This design was run with modified .lib files in place of the original ASAP7 PDK's. Gate delays, capacitances and power were changed (see the excerpt below), so these are not the results of the original ASAP7. The PDK's .lef, .gds and wire RC files are unchanged.

## src/rtl/memory_board.sv

```systemverilog
// -----------------------------------------------------------------------------
// memory_board
//   Game core for a two-player 4x4 "memory" (concentration) card game.
//   Sixteen slots hold 3-bit face values; matching pairs are removed, a miss
//   passes the turn. A card-value memory can be reloaded between games.
//
// Ports
//   clk, rst          : clock, asynchronous active-high reset
//   btn_up/down/left/right : single-cycle cursor move pulses
//   btn_sel           : single-cycle pulse, select card under cursor
//   load, load_addr, load_val : card-value write port (idle board only)
//   cursor            : current slot, [3:2]=row, [1:0]=column
//   select            : one-cycle pulse per accepted btn_sel press
//   state             : {1'b0, face value} of the selected slot (held)
//   empty             : with select, 1 = legal pick (face-down, unmatched)
//   player            : player to move (0 = J1, 1 = J2)
//   revealed          : face-up mask for the current turn
//   matched           : removed-pair mask
//   pairs_left        : unmatched pairs remaining (8..0)
//   game_over         : high once every pair is matched
// -----------------------------------------------------------------------------
module memory_board #(
  parameter int unsigned HOLD_CYCLES = 4
) (
  input  logic        clk,
  input  logic        rst,
  input  logic        btn_up,
  input  logic        btn_down,
  input  logic        btn_left,
  input  logic        btn_right,
  input  logic        btn_sel,
  input  logic        load,
  input  logic [3:0]  load_addr,
  input  logic [2:0]  load_val,
  output logic [3:0]  cursor,
  output logic        select,
  output logic [3:0]  state,
  output logic        empty,
  output logic        player,
  output logic [15:0] revealed,
  output logic [15:0] matched,
  output logic [3:0]  pairs_left,
  output logic        game_over
);

  typedef enum logic [2:0] {PICK1, PICK2, SHOW, RESOLVE, DONE} fsm_t;

  fsm_t       fsm;
  logic [2:0] cards [16];
  logic [3:0] first_slot;
  logic [3:0] second_slot;
  logic [7:0] hold_cnt;

  logic load_ok;
  logic legal;

  // Loading is only allowed on an untouched board so a game in progress can
  // never have its cards swapped underneath it.
  assign load_ok = load && (fsm == PICK1) && (revealed == '0) && (matched == '0);
  assign legal   = !matched[cursor] && !revealed[cursor];

  always_ff @(posedge clk or posedge rst) begin
    if (rst) begin
      fsm         <= PICK1;
      cursor      <= '0;
      select      <= 1'b0;
      state       <= '0;
      empty       <= 1'b0;
      player      <= 1'b0;
      revealed    <= '0;
      matched     <= '0;
      pairs_left  <= 4'd8;
      game_over   <= 1'b0;
      hold_cnt    <= '0;
      first_slot  <= '0;
      second_slot <= '0;
      // NOTE: this small card store is deliberately reset (to the default
      // pair layout i>>1), so it must stay in flops; a RAM macro could not
      // be cleared here.
      for (int i = 0; i < 16; i++) cards[i] <= 3'(i >> 1);
    end else begin
      select <= 1'b0;
      case (fsm)
        PICK1, PICK2: begin
          // Priority: accepted load > sel > up > down > left > right.
          if (load_ok) begin
            cards[load_addr] <= load_val;
          end else if (btn_sel) begin
            select <= 1'b1;
            state  <= {1'b0, cards[cursor]};
            empty  <= legal;
            if (legal) begin
              revealed[cursor] <= 1'b1;
              if (fsm == PICK1) begin
                first_slot <= cursor;
                fsm        <= PICK2;
              end else begin
                second_slot <= cursor;
                hold_cnt    <= 8'(HOLD_CYCLES);
                fsm         <= SHOW;
              end
            end
          end else if (btn_up) begin
            cursor[3:2] <= cursor[3:2] - 2'd1;
          end else if (btn_down) begin
            cursor[3:2] <= cursor[3:2] + 2'd1;
          end else if (btn_left) begin
            cursor[1:0] <= cursor[1:0] - 2'd1;
          end else if (btn_right) begin
            cursor[1:0] <= cursor[1:0] + 2'd1;
          end
        end

        SHOW: begin
          // Leaves on the edge where the count would reach zero, so the pair
          // is shown for exactly HOLD_CYCLES cycles.
          if (hold_cnt <= 8'd1) fsm <= RESOLVE;
          if (hold_cnt != 8'd0) hold_cnt <= hold_cnt - 8'd1;
        end

        RESOLVE: begin
          revealed <= '0;
          if (cards[first_slot] == cards[second_slot]) begin
            matched[first_slot]  <= 1'b1;
            matched[second_slot] <= 1'b1;
            pairs_left           <= pairs_left - 4'd1;
            if (pairs_left == 4'd1) begin
              game_over <= 1'b1;
              fsm       <= DONE;
            end else begin
              fsm <= PICK1;
            end
          end else begin
            player <= ~player;
            fsm    <= PICK1;
          end
        end

        default: begin
          // DONE: frozen until reset.
        end
      endcase
    end
  end

endmodule

```

## config.mk

```make
export PLATFORM = asap7
export DESIGN_NAME = memory_board
export DESIGN_NICKNAME = d
export VERILOG_FILES = /design/src/rtl/memory_board.sv
export SDC_FILE = /design/constraint.sdc
export NUM_CORES = 1
export LEC_CHECK = 0
export BUFFER_PORTS_ARGS = -buffer_cell BUFx2_ASAP7_75t_R
export CORE_ASPECT_RATIO = 1.1
export CORE_UTILIZATION = 41
export CORNER = WC
export CTS_CLUSTER_SIZE = 20
export DETAILED_ROUTE_END_ITERATION = 8
export SYNTH_ARGS = -nofsm -noshare
export SYNTH_HDL_FRONTEND = slang
export SYNTH_SLANG_ARGS = --single-unit
export WC_NLDM_LIB_FILES = /design/modified/asap7sc7p5t_AO_RVT_SS_nldm_211120.lib /design/modified/asap7sc7p5t_INVBUF_RVT_SS_nldm_220122.lib /design/modified/asap7sc7p5t_OA_RVT_SS_nldm_211120.lib /design/modified/asap7sc7p5t_SIMPLE_RVT_SS_nldm_211120.lib /design/modified/asap7sc7p5t_SEQ_RVT_SS_nldm_220123.lib
```

## constraint.sdc

```tcl
# times in ps, capacitances in fF
create_clock -name clk -period 640 [get_ports clk]
set_input_delay 32 -clock clk [delete_from_list [all_inputs] [get_ports clk]]
set_output_delay 32 -clock clk [all_outputs]
set_load 3 [all_outputs]
```

## asap7_excerpts/config.mk

```make
# From asap7/config.mk (excerpt)
# A value set with ?= is a default, which the design's own settings replace.
export DONT_USE_CELLS          = *x1p*_ASAP7* *xp*_ASAP7*
export DONT_USE_CELLS          += SDF* ICG*
export MIN_ROUTING_LAYER       ?= M2
export MIN_CLK_ROUTING_LAYER   ?= M4
export MAX_ROUTING_LAYER       ?= M7
```

## asap7_excerpts/tech.lef

```lef
# From asap7/lef/asap7_tech_1x_201209.lef (excerpt)
LAYER M2
  TYPE ROUTING ;
  DIRECTION HORIZONTAL ;
  WIDTH 0.018 ;
  PITCH 0.045 0.036 ;
END M2
LAYER M3
  TYPE ROUTING ;
  DIRECTION VERTICAL ;
  PITCH 0.036 ;
  WIDTH 0.018 ;
END M3
LAYER M4
  TYPE ROUTING ;
  DIRECTION HORIZONTAL ;
  PITCH 0.048 ;
  WIDTH 0.024 ;
END M4
LAYER M5
  TYPE ROUTING ;
  DIRECTION VERTICAL ;
  PITCH 0.048 ;
  WIDTH 0.024 ;
END M5
LAYER M6
  TYPE ROUTING ;
  DIRECTION HORIZONTAL ;
  PITCH 0.064 ;
  WIDTH 0.032 ;
END M6
LAYER M7
  TYPE ROUTING ;
  DIRECTION VERTICAL ;
  PITCH 0.064 ;
  WIDTH 0.032 ;
  TYPE ROUTING ;
  DIRECTION VERTICAL ;
END M7
# From asap7/lef/asap7sc7p5t_28_R_1x_220121a.lef (excerpt)
SITE asap7sc7p5t
  CLASS CORE ;
  SIZE 0.054 BY 0.270 ;
END asap7sc7p5t
```

## asap7_excerpts/setRC.tcl

```tcl
# From asap7/setRC.tcl (excerpt)
# Resistance in kohm and capacitance in fF, per um of wire. Final timing uses extracted values instead.
set_layer_rc -layer M2 -resistance 4.62311E-02 -capacitance 1.84542E-01
set_layer_rc -layer M3 -resistance 3.63251E-02 -capacitance 1.53955E-01
set_layer_rc -layer M4 -resistance 2.03083E-02 -capacitance 1.89434E-01
set_layer_rc -layer M5 -resistance 1.93005E-02 -capacitance 1.71593E-01
set_layer_rc -layer M6 -resistance 1.18619E-02 -capacitance 1.76146E-01
set_layer_rc -layer M7 -resistance 1.25311E-02 -capacitance 1.47030E-01
set_wire_rc -signal -resistance 3.23151E-02 -capacitance 1.73323E-01
set_wire_rc -clock -resistance 5.13971E-02 -capacitance 1.44549E-01
```

## asap7_excerpts/modified/cells.lib

```liberty
/* modified .lib: these are not the original PDK's values */
/* An excerpt, not the whole library; the values are the modified ones that the flow read. It holds,
   for a selection of cell families, the type with the most instances after synthesis of the first
   run. Some cells of the worst setup path after layout of the first run are included. Some of that
   path's arcs have their delay table, with only the index points near the path's slews and loads.
   Where several tables fit an arc's edges, the slowest sets its delay; tables that set no delay on
   this path are left out. The other tables are samples, cut to their first index points. All files
   have the units and conditions of the first. Other cells, attributes and tables are omitted. */
/* /design/modified/asap7sc7p5t_AO_RVT_SS_nldm_211120.lib (modified) */
library (asap7sc7p5t_AO_RVT_SS_nldm_211120) {
  delay_model : table_lookup;
  capacitive_load_unit (1,ff);
  leakage_power_unit : "1pW";
  time_unit : "1ps";
  voltage_unit : "1V";
  nom_voltage : 0.63;
  lu_table_template (delay_template_7x7_x1) {
    variable_1 : input_net_transition;
    variable_2 : total_output_net_capacitance;
  }
  cell (AO21x1_ASAP7_75t_R) {
    area : 0.08748;
    leakage_power () {
      value : 941.386;
    }
    pin (Y) {
      direction : output;
      function : "(A1 * A2) + (B)";
      max_capacitance : 46.08;
      timing () {
        related_pin : "A1";
        timing_sense : positive_unate;
        timing_type : combinational;
        cell_rise (delay_template_7x7_x1) {
          index_1 ("5, 10");
          index_2 ("0.72, 1.44, 2.88");
          values ( \
            "19.8696, 24.0977, 31.8876", \
            "20.8864, 25.117, 32.9058" \
          );
        }
      }
    }
    pin (A1) {
      direction : input;
      capacitance : 0.586537;
    }
    pin (A2) {
      direction : input;
      capacitance : 0.602207;
    }
    pin (B) {
      direction : input;
      capacitance : 0.603221;
    }
  }
}
/* /design/modified/asap7sc7p5t_INVBUF_RVT_SS_nldm_220122.lib (modified) */
library (asap7sc7p5t_INVBUF_RVT_SS_nldm_211120) {
  lu_table_template (delay_template_7x7_x1) {
    variable_1 : input_net_transition;
    variable_2 : total_output_net_capacitance;
  }
  cell (BUFx2_ASAP7_75t_R) {
    area : 0.0729;
    leakage_power () {
      value : 1301.27;
    }
    pin (Y) {
      direction : output;
      function : "A";
      max_capacitance : 92.16;
      timing () {
        related_pin : "A";
        timing_sense : positive_unate;
        timing_type : combinational;
        cell_rise (delay_template_7x7_x1) {
          index_1 ("5, 10, 20");
          index_2 ("1.44, 2.88");
          values ( \
            "19.2816, 23.4668", \
            "20.7803, 24.9842", \
            "23.6186, 27.7846" \
          );
        }
      }
    }
    pin (A) {
      direction : input;
      capacitance : 0.49637;
    }
  }
  cell (INVx1_ASAP7_75t_R) {
    area : 0.04374;
    leakage_power () {
      value : 565.726;
    }
    pin (Y) {
      direction : output;
      function : "!A";
      max_capacitance : 46.08;
    }
    pin (A) {
      direction : input;
      capacitance : 0.480376;
    }
  }
  cell (INVx2_ASAP7_75t_R) {
    area : 0.05832;
    pin (Y) {
      direction : output;
      function : "!A";
      max_capacitance : 92.16;
      timing () {
        related_pin : "A";
        timing_sense : negative_unate;
        timing_type : combinational;
        cell_fall (delay_template_7x7_x1) {
          index_1 ("40, 80, 160");
          index_2 ("5.76, 11.52, 23.04, 46.08");
          values ( \
            "25.2081, 36.4233, 58.7638, 103.414", \
            "34.6452, 48.6736, 71.1313, 115.142", \
            "47.4122, 67.3186, 95.5088, 140.649" \
          );
        }
      }
    }
    pin (A) {
      direction : input;
      capacitance : 0.920769;
    }
  }
}
/* /design/modified/asap7sc7p5t_OA_RVT_SS_nldm_211120.lib (modified) */
library (asap7sc7p5t_OA_RVT_SS_nldm_211120) {
  lu_table_template (delay_template_7x7_x1) {
    variable_1 : input_net_transition;
    variable_2 : total_output_net_capacitance;
  }
  power_lut_template (power_template_7x7_x1) {
    variable_1 : input_transition_time;
    variable_2 : total_output_net_capacitance;
  }
  cell (OA211x2_ASAP7_75t_R) {
    area : 0.11664;
    leakage_power () {
      value : 1301.94;
    }
    pin (Y) {
      direction : output;
      function : "(A1 * B * C) + (A2 * B * C)";
      max_capacitance : 92.16;
      internal_power () {
        related_pin : "C";
        when : "(!A1 * A2 * B)";
        rise_power (power_template_7x7_x1) {
          index_1 ("5, 10");
          index_2 ("1.44, 2.88, 5.76");
          values ( \
            "0.0995008, 0.102108, 0.105816", \
            "0.0990329, 0.101648, 0.10539" \
          );
        }
      }
    }
    pin (A1) {
      direction : input;
      capacitance : 0.416317;
    }
    pin (A2) {
      direction : input;
      capacitance : 0.442891;
    }
    pin (B) {
      direction : input;
      capacitance : 0.335747;
    }
    pin (C) {
      direction : input;
      capacitance : 0.345144;
    }
  }
  cell (OAI22x1_ASAP7_75t_R) {
    area : 0.1458;
    pin (Y) {
      direction : output;
      function : "(!A1 * !A2) + (!B1 * !B2)";
      max_capacitance : 46.08;
      timing () {
        related_pin : "A2";
        timing_sense : negative_unate;
        timing_type : combinational;
        when : "(!A1 * B1 * !B2)";
        cell_rise (delay_template_7x7_x1) {
          index_1 ("40, 80, 160");
          index_2 ("0.72, 1.44, 2.88");
          values ( \
            "15.4898, 19.0933, 25.0985", \
            "19.774, 24.4936, 32.1883", \
            "25.5, 31.4816, 41.7346" \
          );
        }
      }
    }
    pin (A1) {
      direction : input;
      capacitance : 0.907463;
    }
    pin (A2) {
      direction : input;
      capacitance : 1.03481;
    }
    pin (B1) {
      direction : input;
      capacitance : 0.82816;
    }
    pin (B2) {
      direction : input;
      capacitance : 0.955392;
    }
  }
}
/* /design/modified/asap7sc7p5t_SIMPLE_RVT_SS_nldm_211120.lib (modified) */
library (asap7sc7p5t_SIMPLE_RVT_SS_nldm_211120) {
  lu_table_template (delay_template_7x7_x1) {
    variable_1 : input_net_transition;
    variable_2 : total_output_net_capacitance;
  }
  power_lut_template (power_template_7x7_x1) {
    variable_1 : input_transition_time;
    variable_2 : total_output_net_capacitance;
  }
  cell (AND2x2_ASAP7_75t_R) {
    area : 0.08748;
    leakage_power () {
      value : 1580.92;
    }
    pin (Y) {
      direction : output;
      function : "(A * B)";
      max_capacitance : 92.16;
    }
    pin (A) {
      direction : input;
      capacitance : 0.510145;
    }
    pin (B) {
      direction : input;
      capacitance : 0.559042;
    }
  }
  cell (AND4x1_ASAP7_75t_R) {
    area : 0.10206;
    pin (Y) {
      direction : output;
      function : "(A * B * C * D)";
      max_capacitance : 46.08;
      timing () {
        related_pin : "C";
        timing_sense : positive_unate;
        timing_type : combinational;
        cell_rise (delay_template_7x7_x1) {
          index_1 ("10, 20");
          index_2 ("1.44, 2.88, 5.76, 11.52");
          values ( \
            "47.384, 57.7188, 76.1196, 111.174", \
            "49.3178, 59.6394, 78.0335, 113.103" \
          );
        }
      }
    }
    pin (A) {
      direction : input;
      capacitance : 0.63049;
    }
    pin (B) {
      direction : input;
      capacitance : 0.582473;
    }
    pin (C) {
      direction : input;
      capacitance : 0.578332;
    }
    pin (D) {
      direction : input;
      capacitance : 0.600188;
    }
  }
  cell (NAND2x1_ASAP7_75t_R) {
    area : 0.08748;
    leakage_power () {
      value : 662.935;
    }
    pin (Y) {
      direction : output;
      function : "(!A) + (!B)";
      max_capacitance : 46.08;
      timing () {
        related_pin : "A";
        timing_sense : negative_unate;
        timing_type : combinational;
        cell_rise (delay_template_7x7_x1) {
          index_1 ("40, 80");
          index_2 ("1.44, 2.88, 5.76");
          values ( \
            "22.4546, 29.061, 41.6434", \
            "30.3737, 38.8631, 52.2244" \
          );
        }
      }
      timing () {
        related_pin : "B";
        timing_sense : negative_unate;
        timing_type : combinational;
        cell_fall (delay_template_7x7_x1) {
          index_1 ("80, 160");
          index_2 ("1.44, 2.88, 5.76, 11.52");
          values ( \
            "20.3335, 27.901, 39.0922, 56.9086", \
            "26.2419, 36.635, 52.1912, 75.1251" \
          );
        }
      }
      internal_power () {
        related_pin : "B";
        rise_power (power_template_7x7_x1) {
          index_1 ("5, 10, 20");
          index_2 ("0.72, 1.44, 2.88");
          values ( \
            "0.148641, 0.15329, 0.156672", \
            "0.142536, 0.148357, 0.152389", \
            "0.137796, 0.140936, 0.146814" \
          );
        }
      }
    }
    pin (A) {
      direction : input;
      capacitance : 1.00814;
    }
    pin (B) {
      direction : input;
      capacitance : 1.00764;
    }
  }
  cell (NOR2x1_ASAP7_75t_R) {
    area : 0.08748;
    leakage_power () {
      value : 892.67;
    }
    pin (Y) {
      direction : output;
      function : "(!A * !B)";
      max_capacitance : 46.08;
      timing () {
        related_pin : "A";
        timing_sense : negative_unate;
        timing_type : combinational;
        cell_rise (delay_template_7x7_x1) {
          index_1 ("5, 10");
          index_2 ("0.72, 1.44, 2.88");
          values ( \
            "10.598, 14.132, 21.1231", \
            "11.8384, 15.3987, 22.4184" \
          );
        }
      }
    }
    pin (A) {
      direction : input;
      capacitance : 0.723958;
    }
    pin (B) {
      direction : input;
      capacitance : 0.735854;
    }
  }
  cell (OR3x1_ASAP7_75t_R) {
    area : 0.08748;
    leakage_power () {
      value : 913.322;
    }
    pin (Y) {
      direction : output;
      function : "(A) + (B) + (C)";
      max_capacitance : 46.08;
      timing () {
        related_pin : "C";
        timing_sense : positive_unate;
        timing_type : combinational;
        cell_rise (delay_template_7x7_x1) {
          index_1 ("40, 80");
          index_2 ("0.72, 1.44, 2.88");
          values ( \
            "27.8336, 32.1636, 40.4469", \
            "35.1684, 39.5375, 47.8337" \
          );
        }
      }
    }
    pin (A) {
      direction : input;
      capacitance : 0.637048;
    }
    pin (B) {
      direction : input;
      capacitance : 0.592647;
    }
    pin (C) {
      direction : input;
      capacitance : 0.593252;
    }
  }
  cell (TIEHIx1_ASAP7_75t_R) {
    area : 0.04374;
    leakage_power () {
      value : 0.462693;
    }
    pin (H) {
      direction : output;
      function : "1";
    }
  }
  cell (XNOR2x2_ASAP7_75t_R) {
    area : 0.16038;
    leakage_power () {
      value : 2328.77;
    }
    pin (Y) {
      direction : output;
      function : "(A * B) + (!A * !B)";
      max_capacitance : 92.16;
      timing () {
        related_pin : "A";
        timing_sense : positive_unate;
        timing_type : combinational;
        when : "B";
        cell_rise (delay_template_7x7_x1) {
          index_1 ("5, 10");
          index_2 ("1.44, 2.88");
          values ( \
            "22.5581, 26.7212", \
            "23.4943, 27.6589" \
          );
        }
      }
    }
    pin (A) {
      direction : input;
      capacitance : 0.721753;
    }
    pin (B) {
      direction : input;
      capacitance : 0.687033;
    }
  }
}
/* /design/modified/asap7sc7p5t_SEQ_RVT_SS_nldm_220123.lib (modified) */
library (asap7sc7p5t_SEQ_RVT_SS_nldm_220123) {
  lu_table_template (delay_template_7x7) {
    variable_1 : input_net_transition;
    variable_2 : total_output_net_capacitance;
  }
  power_lut_template (passive_power_template_7x1) {
    variable_1 : input_transition_time;
  }
  cell (DFFASRHQNx1_ASAP7_75t_R) {
    area : 0.37908;
    leakage_power () {
      value : 2282.5;
    }
    pin (QN) {
      direction : output;
      function : "IQN";
      max_capacitance : 46.08;
      timing () {
        related_pin : "CLK";
        timing_sense : non_unate;
        timing_type : rising_edge;
        cell_rise (delay_template_7x7) {
          index_1 ("10, 20, 40");
          index_2 ("2.88, 5.76, 11.52");
          values ( \
            "75.1467, 92.1052, 121.59", \
            "77.9798, 94.9384, 124.42", \
            "83.2382, 100.203, 129.732" \
          );
        }
      }
    }
    pin (CLK) {
      direction : input;
      capacitance : 0.329826;
      internal_power () {
        when : "(!D * !RESETN * !SETN * !QN)";
        rise_power (passive_power_template_7x1) {
          index_1 ("5, 10");
          values ( \
            "0.137974, 0.136952" \
          );
        }
      }
    }
    pin (D) {
      direction : input;
      capacitance : 0.401136;
    }
    pin (RESETN) {
      direction : input;
      capacitance : 0.535059;
    }
    pin (SETN) {
      direction : input;
      capacitance : 0.780072;
    }
    ff (IQN,IQNN) {
      clear : "!SETN";
      clocked_on : "CLK";
      next_state : "!D";
      preset : "!RESETN";
    }
  }
}
```

Results with the modified .lib:
Cells and area after synthesis of the first run, for the excerpt's cell types
Instances and area: NAND2x1 (count 145, area of all instances 12.685 um2); DFFASRHQNx1 (count 114, area of all instances 43.215 um2); INVx1 (count 98, area of all instances 4.287 um2); OA211x2 (count 77, area of all instances 8.981 um2); OR3x1 (count 35, area of all instances 3.062 um2); BUFx2 (count 32, area of all instances 2.333 um2); AND2x2 (count 29, area of all instances 2.537 um2); AO21x1 (count 23, area of all instances 2.012 um2); OAI22x1 (count 21, area of all instances 3.062 um2); AND4x1 (count 20, area of all instances 2.041 um2); XNOR2x2 (count 12, area of all instances 1.925 um2); NOR2x1 (count 5, area of all instances 0.437 um2); INVx2 (count 3, area of all instances 0.175 um2); TIEHIx1 (count 1, area of all instances 0.044 um2); types not in the excerpt (21) (count 171, area of all instances 19.508 um2); all cells (count 786, area of all instances 106.303 um2).

Slew, load and delay along the final worst setup path of the first run
Extracted parasitics: loads include the wires, and delays are computed at the effective capacitance, not at the whole load.

Path kind: register -> register. Clock arrival at the launching flip-flop: 91.7 ps.

Arcs: DFFASRHQNx1 (pins CLK to QN, transitions rise to rise, wire delay to the input 0.0 ps, input transition 15.8 ps, load capacitance 10.98 fF, arc delay 119.8 ps); INVx2 (pins A to Y, transitions rise to fall, wire delay to the input 1.2 ps, input transition 135.9 ps, load capacitance 12.14 fF, arc delay 62.3 ps); NAND2x1 (pins A to Y, transitions fall to rise, wire delay to the input 0.9 ps, input transition 74.1 ps, load capacitance 5.55 fF, arc delay 49.4 ps); OR3x1 (pins C to Y, transitions rise to rise, wire delay to the input 0.9 ps, input transition 68.3 ps, load capacitance 0.65 fF, arc delay 32.6 ps); AND4x1 (pins C to Y, transitions rise to rise, wire delay to the input 0.0 ps, input transition 13.8 ps, load capacitance 3.83 fF, arc delay 64.2 ps); AND3x1 (pins B to Y, transitions rise to rise, wire delay to the input 0.3 ps, input transition 63.4 ps, load capacitance 10.65 fF, arc delay 105.9 ps); NAND2x1 (pins B to Y, transitions rise to fall, wire delay to the input 0.6 ps, input transition 155.2 ps, load capacitance 4.89 fF, arc delay 46.4 ps); OAI22x1 (pins A2 to Y, transitions fall to rise, wire delay to the input 0.7 ps, input transition 59.8 ps, load capacitance 0.70 fF, arc delay 17.5 ps).

Arrival: 594.6 ps. Data required time: 703.3 ps. Slack: 108.8 ps.

Results with the modified .lib:
==> results.json, run 1 <==
{
  "setup_slack_ps": 109,
  "combPwrFrac": 0.582,
  "nNetsFinal": 971,
  "crit_arrival_ps": 595,
  "crit_start": "cursor[0]$_DFFE_PP0P_",
  "relSlewSlack": 0.296,
  "dieWidth_um": 17.4,
  "slowest_stage": "DFFASRHQNx1",
  "clockBufferDepth": 2,
  "internal_power_uw": 389,
  "cap_violations": 0,
  "hp-start": "load_val[0]",
  "clkTransAtPathRegs_ps": 16,
  "wl_mm": 2.46,
  "area_growth_pct": 15.0,
  "tns_ps": 0,
  "cp_cell_sequence": "INVx2 -> NAND2x1 -> OR3x1 -> AND4x1 -> AND3x1 -> NAND2x1 -> OAI22x1",
  "synthDominantCellAreaShare": 0.407,
  "cellPowerDensity_mw_per_mm2": 6440,
  "max_freq_mhz": 1880,
  "min_period_ps": 531,
  "dp_slack_ps": 115,
  "vias": 7833,
  "regToRegSetupSlack_ps": 109,
  "swShare": 0.505,
  "grt_max_degree": 63,
  "rsz0062_at_grt": "no",
  "htreeDepth": 4,
  "antenna_left": 0,
  "drc": 0,
  "synth_area_leaders": "DFFASRHQNx1 (41%), NAND2x1 (12%), OA211x2 (8.4%)",
  "cts_tree": "done",
  "cp.required_ps": 703,
  "cp_common_cell": "NAND2x1",
  "tightest_slew_ps": 225,
  "power_leakage_nw": 779,
  "drt_pass1_iterations": 4,
  "finalCoreUtilization": 0.478,
  "n_antenna_cell": 0,
  "fin_crit_sh": 0.830,
  "clock_sinks": 114,
  "synth-seq-cells": 114,
  "synth_ff_type": "DFFASRHQNx1",
  "grt_first_pass_wirelength_mm": 3.82,
  "insertion_delay_ps": 93,
  "gr-usage-all-layers": 0.0917,
  "dieHeight_um": 18.9,
  "numCtsBuffers": 17,
  "start_util": 0.416,
  "ir_drop_mv": 2.55,
  "whs_ps": 7.87,
  "p_sw_uw": 398,
  "die-area_um2": 328,
  "vias_per_cell": 7.17,
  "overflow": 0,
  "gp_congestion": 0.596,
  "fp-row-count": 62,
  "final_layout_size_suffix_gt1_frac": 0.346,
  "finClkSkew_ps": 6.26,
  "rr_startpoint": "cursor[0]$_DFFE_PP0P_",
  "power_frac_clock": 0.186,
  "postCtsSetupBuffers": 0,
  "crit_type": "flop to flop",
  "place_hpwl_mm": 1.81,
  "core_area_um2": 256,
  "syn-mean-instance-area_um2": 0.135,
  "final_cell_mix": "NAND2x1 (145), DFFASRHQNx1 (114), TIEHIx1 (114)",
  "ys_seq_area_frac": 0.407,
  "holdCritPathClass": "input pin to flop",
  "setup_viol": 0,
  "grt_pass1_vias": 7136,
  "yosys_warnings": 1,
  "syn-cell-area_um2": 106,
  "fillCellCount": 1376,
  "wl_per_cell_um": 2.25,
  "drt_iter0_drc": 238,
  "synthCells": 786,
  "hold_viol": 0,
  "cp-start-kind": "flop",
  "synth_cell_types": 35,
  "cts_root_buffer": "BUFx4",
  "final_common_cell": "NAND2x1",
  "p_seq_frac": 0.232,
  "finalMaxSlewViolations": 0,
  "end_kind": "flop",
  "boundaryPins": 63,
  "status": "finished clean",
  "async_flop_share": 1.00,
  "crit_path_max_fanout": 18,
  "max_stage_delay_ps": 120,
  "io_buffers": 61,
  "yosysTopAreaCell": "DFFASRHQNx1"
}
[power groups by stage]
stage          combinational (mW)  clock, mW  sequential, mW
2_1_floorplan               0.405          0           0.169
3_3_place_gp                0.457          0           0.184
3_5_place_dp                0.459          0           0.184
4_1_cts                     0.460      0.148           0.183
5_1_grt                     0.482      0.154           0.186
6_report                    0.459      0.146           0.183
[layer usage]
layer	global-route usage	part of all wire	routed length, µm	vias to the layer above
M1	-	-	-	2943
M2	0.208	0.38	945	4494
M6	0	0	0	0
M7	0	0	0	-
M3	0.196	0.53	1310	342
M5	0.0229	0.021	51	0
M4	0.0181	0.061	149	54
[state kept, by name (all words and copies together) (netlist names)]
name,count
second_slot,4
first_slot,4
matched,16
hold_cnt,8
state,3
player,1
fsm,3
empty,1
cursor,4
revealed,16
game_over,1
pairs_left,4
cards,48
select,1
[through the flow]
step	total power, mW	std cells	cell area (µm²)
after floorplan	0.574	899	111
after CTS	0.791	1093	122
after global routing	0.823	1093	122
after global placement	0.641	1050	116
after detailed placement	0.643	1050	116
final	0.788	1093	122
[layout make-up]
type	count	area [µm²]	share of cell area
Tie cell	115	5.03	0.0411
Clock buffer	27	5.35	0.0438
Tap cell	124	3.62	0.0296
Sequential cell	114	43.2	0.353
Timing Repair Buffer	84	6.42	0.0525
Inverter	101	4.49	0.0367
Multi-Input combinational cell	523	53.8	0.440
Clock inverter	5	0.335	0.00274
[critical path: cells and delay by family (launching register included)]
| kind | cells | cell delay, ps |
|---|---|---|
| AND/OR/NAND/NOR | 5 | 298 |
| flip-flops | 1 | 120 |
| AO/OA/AOI/OAI | 1 | 17 |
| buffers and inverters | 1 | 62 |
[cell usage after synthesis (all sizes together), types with 3 or more instances]
cell type	n
NAND3	3
INV	101
XNOR2	15
OA33	10
DFFASRHQN	114
AND4	20
OR3	35
NOR2	5
AO21	33
AOI21	5
OR2	15
OAI22	21
AO32	12
OA211	77
AND2	29
NAND2	145
AOI211	3
BUF	46
OR4	7
OA21	62
AND3	18
[kinds of logic (layout without fill, tap and decap cells)]
group,Yosys count,in the layout,synth area share
and+or+nand+nor,280,280,0.237
AOI/OAI and AO/OA,227,227,0.245
buffers and inverters,147,217,0.0864
other,2,115,0.000823
xor gates and xnor gates,16,16,0.0246
DFF,114,114,0.407
[worst paths after layout]
| kind | endpoint | cells past startpoint |
|---|---|---|
| worst max-delay path | revealed[3]$_DFFE_PP0P_ | 7 |
| worst min-delay path | cards[24]$_DFFE_PP1P_ | 3 |
| worst max register to register | revealed[3]$_DFFE_PP0P_ | 7 |
| worst min register to register | hold_cnt[7]$_DFFE_PP0P_ | 1 |
| max in group asynchronous | cards[2]$_DFFE_PP1P_ | 4 |
| min in group asynchronous | cards[29]$_DFFE_PP0P_ | 3 |
[what timing repair did]
item                                   in CTS  in global routing
hold buffers                               11                  0
gates resized for setup                     0                  0
setup endpoints to repair                   0                  0
endpoints found under the hold margin      77                  0
(Power assumes the default switching activity.)
==> inputs of run 2 (changes only) <==
- ABC_AREA: default -> 1
- clock period: 640 -> 505 ps (I/O delays scaled with it)
Results with the modified .lib:
==> run 2 against run 1 <==
  * Clock skew rose by 0.52 ps
  * First-iteration DRC count fell by 2.9%
  * Non-clock buffer count rose by 9
  * Worst setup slack got worse by 60 ps
  * Global-route usage rose by 1.0 points
  * Total power rose by 39%
  * Register-to-register slack got worse by 60 ps
  * Sequential power rose by 40%
  * Cell count rose by 31%
  * Critical path type unchanged
==> results.json, run 2 <==
{
  "setup_viol": 0,
  "finalPower_mw": 1.09,
  "boundaryPins": 63,
  "cp.required_ps": 569,
  "nNetsFinal": 1292,
  "numCtsBuffers": 17,
  "clockBufferDepth": 2,
  "core_area_um2": 327,
  "power_leakage_nw": 997,
  "yosysTopAreaCell": "DFFASRHQNx1",
  "place_hpwl_mm": 2.51,
  "m4RoutedLength_um": 208,
  "wl_mm": 3.30,
  "cpLargestDelayFamily": "flip-flops",
  "gp_congestion": 0.579,
  "holdCritPathClass": "input pin to asynchronous set/reset pin",
  "ys_seq_area_frac": 0.318,
  "yosysMostFrequentCell": "OAI21x1",
  "top_register": "cards",
  "finalCoreUtilization": 0.464,
  "finalMaxSlewViolations": 0,
  "crit_type": "flop to flop",
  "antenna_left": 0,
  "n_antenna_cell": 0,
  "clock_sinks": 114,
  "gr-usage-all-layers": 0.102,
  "crit_path_max_fanout": 26,
  "reg.largest.list": "cards: 48 flops, matched: 16 flops, revealed: 16 flops",
  "fin_crit_sh": 0.903,
  "cts_tree": "done",
  "max_freq_mhz": 2190,
  "rsz0062_at_grt": "no",
  "wl_m2_mm": 1.28,
  "cp.buffers_inverters": 2,
  "insertion_delay_ps": 94,
  "grt_max_degree": 58,
  "min_period_ps": 456,
  "synth-seq-cells": 114,
  "area_growth_pct": 11.5,
  "grt_first_pass_wirelength_mm": 5.09,
  "cp_cell_sequence": "NAND2x2 -> INVx2 -> OA21x2 -> AO21x1 -> NOR2x1 -> OAI21x1 -> NOR2x2 -> OAI21x1 -> BUFx3 -> OAI21x1 -> OAI21x1",
  "clkTransAtPathRegs_ps": 15,
  "async_flop_share": 1.00,
  "dieHeight_um": 21.1,
  "end_kind": "flop",
  "drc": 0,
  "die-area_um2": 408,
  "finClkSkew_ps": 6.77,
  "cap_violations": 0,
  "place_area_um2": 145,
  "ir_drop_mv": 2.58,
  "hold_viol": 0,
  "wl_per_cell_um": 2.30,
  "synth_area_leaders": "DFFASRHQNx1 (32%), OAI21x1 (22%), NOR2x1 (9.7%)",
  "io_buffers": 61,
  "synth_ff_type": "DFFASRHQNx1",
  "tightest_slew_ps": 264,
  "drt_iter0_drc": 231,
  "seq_area_um2": 43.2,
  "multi_input_area_um2": 77.0,
  "cellPowerDensity_mw_per_mm2": 7230,
  "dieWidth_um": 19.3,
  "final_common_cell": "OAI21x1",
  "overflow": 0,
  "slowest_stage": "DFFASRHQNx1",
  "largest_reg_flops": 48,
  "start_util": 0.416,
  "final_layout_size_suffix_gt1_frac": 0.185,
  "htreeDepth": 4,
  "syn-mean-instance-area_um2": 0.123,
  "wl_m3_mm": 1.75,
  "stdcell_area_um2": 151,
  "drt_pass1_iterations": 4,
  "syn-cell-area_um2": 136,
  "vias_per_cell": 6.93,
  "crit_arrival_ps": 521,
  "yosys_warnings": 1,
  "synth_cell_types": 37,
  "synth_common_cells": "OAI21x1 (256), INVx1 (174), NOR2x1 (150), NAND2x1 (123), DFFASRHQNx1 (114)",
  "grt_pass1_vias": 9083,
  "vias": 9904,
  "synthDominantCellAreaShare": 0.318,
  "cp-start-kind": "flop",
  "synthCells": 1101,
  "final_cell_mix": "OAI21x1 (256), INVx1 (173), NOR2x1 (150)",
  "status": "finished clean",
  "fillCellCount": 1804,
  "cts_root_buffer": "BUFx4",
  "fp-row-count": 70,
  "max_stage_delay_ps": 126,
  "cp_common_cell": "OAI21x1",
  "tns_ps": 0,
  "relSlewSlack": 0.174
}
[run 2: cell count changes after synthesis, sizes merged, moves of 14 or more]
cell   previous run  this run
OR2              15         1
OAI22            21         0
NOR2              5       154
INV             101       211
OA21             62        16
NOR3              0        14
AND3             18         4
AND2             29         5
NAND2           145       126
OAI21             1       256
OA22              0        26
OA211            77         7
[run 2: kinds of logic (layout without fill, tap and decap cells)]
group	after synthesis	count (layout)	synth area share
flip-flops	114	114	0.318
buffers and inverters	260	336	0.113
XOR/XNOR	13	13	0.0154
AND/OR/NAND/NOR	358	358	0.253
other	2	115	0.000644
AO/OA/AOI/OAI	354	354	0.300
[run 2: power by group]
part / leakage (nW) / internal, mW / switching, mW
sequential: 134 / 0.160 / 0.0955
combinational: 796 / 0.185 / 0.487
clock: 67.0 / 0.0834 / 0.0831
[run 2: per-layer routing]
metal / track usage / part of all wire / up-vias
M1: - / - / 3767
M2: 0.236 / 0.39 / 5608
M3: 0.220 / 0.53 / 466
M4: 0.0164 / 0.063 / 63
M5: 0.0195 / 0.019 / 0
M6: 0 / 0 / 0
M7: 0 / 0 / -
[run 2: layout make-up]
class,instances,share of cell area
clock buffers,23,0.0273
clock inverters,9,0.00501
inverters,211,0.0666
multi-input cells,725,0.509
flip-flops and latches,114,0.285
well taps,140,0.0270
tie cells,115,0.0332
repair buffers,93,0.0465
[run 2: per-stage QoR]
stage	hold WS [ps]	cells	setup WS, ps
after floorplan	31.2	1214	45.3
after global placement	57.2	1380	71.3
after detailed placement	57.7	1380	60.6
after CTS	1.03	1430	57.5
after global routing	1.31	1430	33.2
final	3.64	1430	48.7
[run 2: timing repair]
item,CTS,global route
setup buffers,0,0
resized for setup,0,0
hold endpoints to repair,64,0
endpoints found under the setup margin,0,0
hold buffers,18,0
[run 2: path summary, 6_finish.rpt]
path | endpoint | start | slack [ps] | cells after the start
max | revealed[7]$_DFFE_PP0P_ | cursor[1]$_DFFE_PP0P_ | 49 | 11
min | matched[6]$_DFFE_PP0P_ | rst | 4 | 3
max reg2reg | revealed[7]$_DFFE_PP0P_ | cursor[1]$_DFFE_PP0P_ | 49 | 11
min reg2reg | game_over$_DFFE_PP0P_ | game_over$_DFFE_PP0P_ | 56 | 1
max in group asynchronous | revealed[9]$_DFFE_PP0P_ | rst | 375 | 4
min in group clk | cards[33]$_DFFE_PP0P_ | load_addr[3] | 5 | 4
[run 2: worst reg2reg max path: cells and delay by family (launching register included)]
kind	cells	stage delay [ps]
AO/OA/AOI/OAI	6	112
flip-flops	1	126
buffers and inverters	2	104
AND/OR/NAND/NOR	3	86
==> inputs of run 3 (changes only) <==
- REMOVE_ABC_BUFFERS: default -> 1
Results with the modified .lib:
==> run 3 against run 2 <==
  * Combinational power increased by 1%
  * Sequential share of layout area increased by 0.074 points
  * Fmax increased by 4.0%
  * Clock power decreased by 6%
  * Count of clock-buffer cells in the layout decreased by 1
  * Critical path type unchanged
  * Highest routed layer unchanged
==> results.json, run 3 (synthesis gave the netlist of run 2 again) <==
{
  "end_kind": "flop",
  "internal_power_uw": 424,
  "crit_type": "flop to flop",
  "boundaryPins": 63,
  "cp_common_cell": "OAI21x1",
  "cellPowerDensity_mw_per_mm2": 7220,
  "p_sw_uw": 666,
  "use_m2": 0.230,
  "nNetsFinal": 1291,
  "clock_sinks": 114,
  "cap_violations": 0,
  "post_cts_resized": 0,
  "crit_arrival_ps": 504,
  "seq_area_um2": 43.2,
  "wl_per_cell_um": 2.34,
  "cp.required_ps": 570,
  "start_util": 0.416,
  "placedCellCount": 1380,
  "wl_mm": 3.34,
  "p_seq_frac": 0.232,
  "numCtsBuffers": 17,
  "max_stage_delay_ps": 115,
  "antenna_left": 0,
  "postCtsSetupBuffers": 0,
  "finClkSkew_ps": 7.09,
  "grt_first_pass_wirelength_mm": 5.13,
  "top_register": "cards",
  "grt_pass1_vias": 9119,
  "fillCellCount": 1830,
  "m3_usage": 0.226,
  "drc": 0,
  "vias_per_cell": 6.96,
  "place_hpwl_mm": 2.53,
  "drt_iter0_drc": 210,
  "status": "finished clean",
  "cts_tree": "done",
  "overflow": 0,
  "setup_viol": 0,
  "grt_max_degree": 48,
  "fin_crit_sh": 0.869,
  "power_leakage_nw": 990,
  "tns_ps": 0,
  "final_cell_mix": "OAI21x1 (256), INVx1 (176), NOR2x1 (150)",
  "regToRegSetupSlack_ps": 66,
  "n_antenna_cell": 0,
  "gr-usage-all-layers": 0.103,
  "crit_path_max_fanout": 26,
  "final_common_cell": "OAI21x1",
  "clockBufferDepth": 2,
  "min_period_ps": 439,
  "core_area_um2": 327,
  "fin_cells": 1429,
  "largest_reg_flops": 48,
  "slowest_stage": "DFFASRHQNx1",
  "final_layout_size_suffix_gt1_frac": 0.182,
  "io_buffers": 61,
  "relSlewSlack": 0.180,
  "cp-start-kind": "flop",
  "htreeDepth": 4,
  "rsz0062_at_grt": "no",
  "vias": 9949,
  "combPwrFrac": 0.624,
  "m4_usage": 0.0207,
  "clkTransAtPathRegs_ps": 16,
  "busiest_layer": "M2",
  "holdCritPathClass": "input pin to flop",
  "cp_cell_sequence": "NAND2x2 -> INVx2 -> OA21x2 -> AO21x1 -> NOR2x1 -> OAI21x1 -> NOR2x2 -> OAI21x1 -> BUFx3 -> OAI21x1 -> OAI21x1",
  "tightest_slew_ps": 262,
  "swShare": 0.611,
  "dieWidth_um": 19.3,
  "area_growth_pct": 11.2,
  "reg.largest.list": "cards: 48 flops, matched: 16 flops, revealed: 16 flops",
  "fp-row-count": 70,
  "die-area_um2": 408,
  "power_frac_clock": 0.144,
  "dieHeight_um": 21.1,
  "hold_viol": 0,
  "cts_root_buffer": "BUFx4",
  "drt_pass1_iterations": 3,
  "multi_input_area_um2": 77.0,
  "ctsHoldBuffers": 17,
  "gp_congestion": 0.581,
  "finalMaxSlewViolations": 0,
  "insertion_delay_ps": 95,
  "ir_drop_mv": 2.36,
  "max_freq_mhz": 2280
}
[run 3: worst max-delay path: cells and delay by family, from the launching register on]
kind | cells | cell delay [ps]
compound gates | 6 | 103
buf+inv | 2 | 93
flops | 1 | 115
simple gates | 3 | 82
[run 3: path summary, 6_finish.rpt]
| path | start | endpoint | cells after the start |
|---|---|---|---|
| setup / recovery | cursor[1]$_DFFE_PP0P_ | revealed[9]$_DFFE_PP0P_ | 11 |
| min in group asynchronous | rst | revealed[2]$_DFFE_PP0P_ | 5 |
| setup reg to reg | cursor[1]$_DFFE_PP0P_ | revealed[9]$_DFFE_PP0P_ | 11 |
| hold / removal | load_addr[3] | cards[32]$_DFFE_PP0P_ | 4 |
| hold reg to reg | game_over$_DFFE_PP0P_ | game_over$_DFFE_PP0P_ | 1 |
| max in group asynchronous | rst | cards[36]$_DFFE_PP1P_ | 6 |
[run 3: layout make-up]
| class | count | area share |
|---|---|---|
| Inverter | 211 | 0.0668 |
| Timing Repair Buffer | 92 | 0.0462 |
| Tie cell | 115 | 0.0333 |
| Clock buffer | 22 | 0.0258 |
| Clock inverter | 10 | 0.00444 |
| Sequential cell | 114 | 0.286 |
| Multi-Input combinational cell | 725 | 0.510 |
| Tap cell | 140 | 0.0270 |
[run 3: power groups by stage]
stage / Clock [mW] / Sequential [mW] / Combinational, mW
floorplan: 0 / 0.256 / 0.522
global placement: 0 / 0.254 / 0.673
CTS: 0.160 / 0.252 / 0.681
finish: 0.157 / 0.253 / 0.680
global route: 0.167 / 0.258 / 0.717
detailed placement: 0 / 0.253 / 0.677
[run 3: layer usage]
layer / wire, µm / share of wire
M7: 0 / 0
M2: 1280 / 0.38
M4: 205 / 0.061
M6: 0 / 0
M3: 1800 / 0.54
M5: 57 / 0.017
[run 3: through the flow]
stage	power, mW	util	hold WS [ps]	setup slack [ps]	cell area (µm²)
floorplan	0.778	-	31.2	38.5	135
global placement	0.926	0.445	55.9	85.3	145
detailed placement	0.931	0.445	56.9	78.9	145
CTS	1.09	0.462	1.10	74.3	151
global route	1.14	0.462	1.46	57.0	151
finish	1.09	0.462	2.63	66.1	151
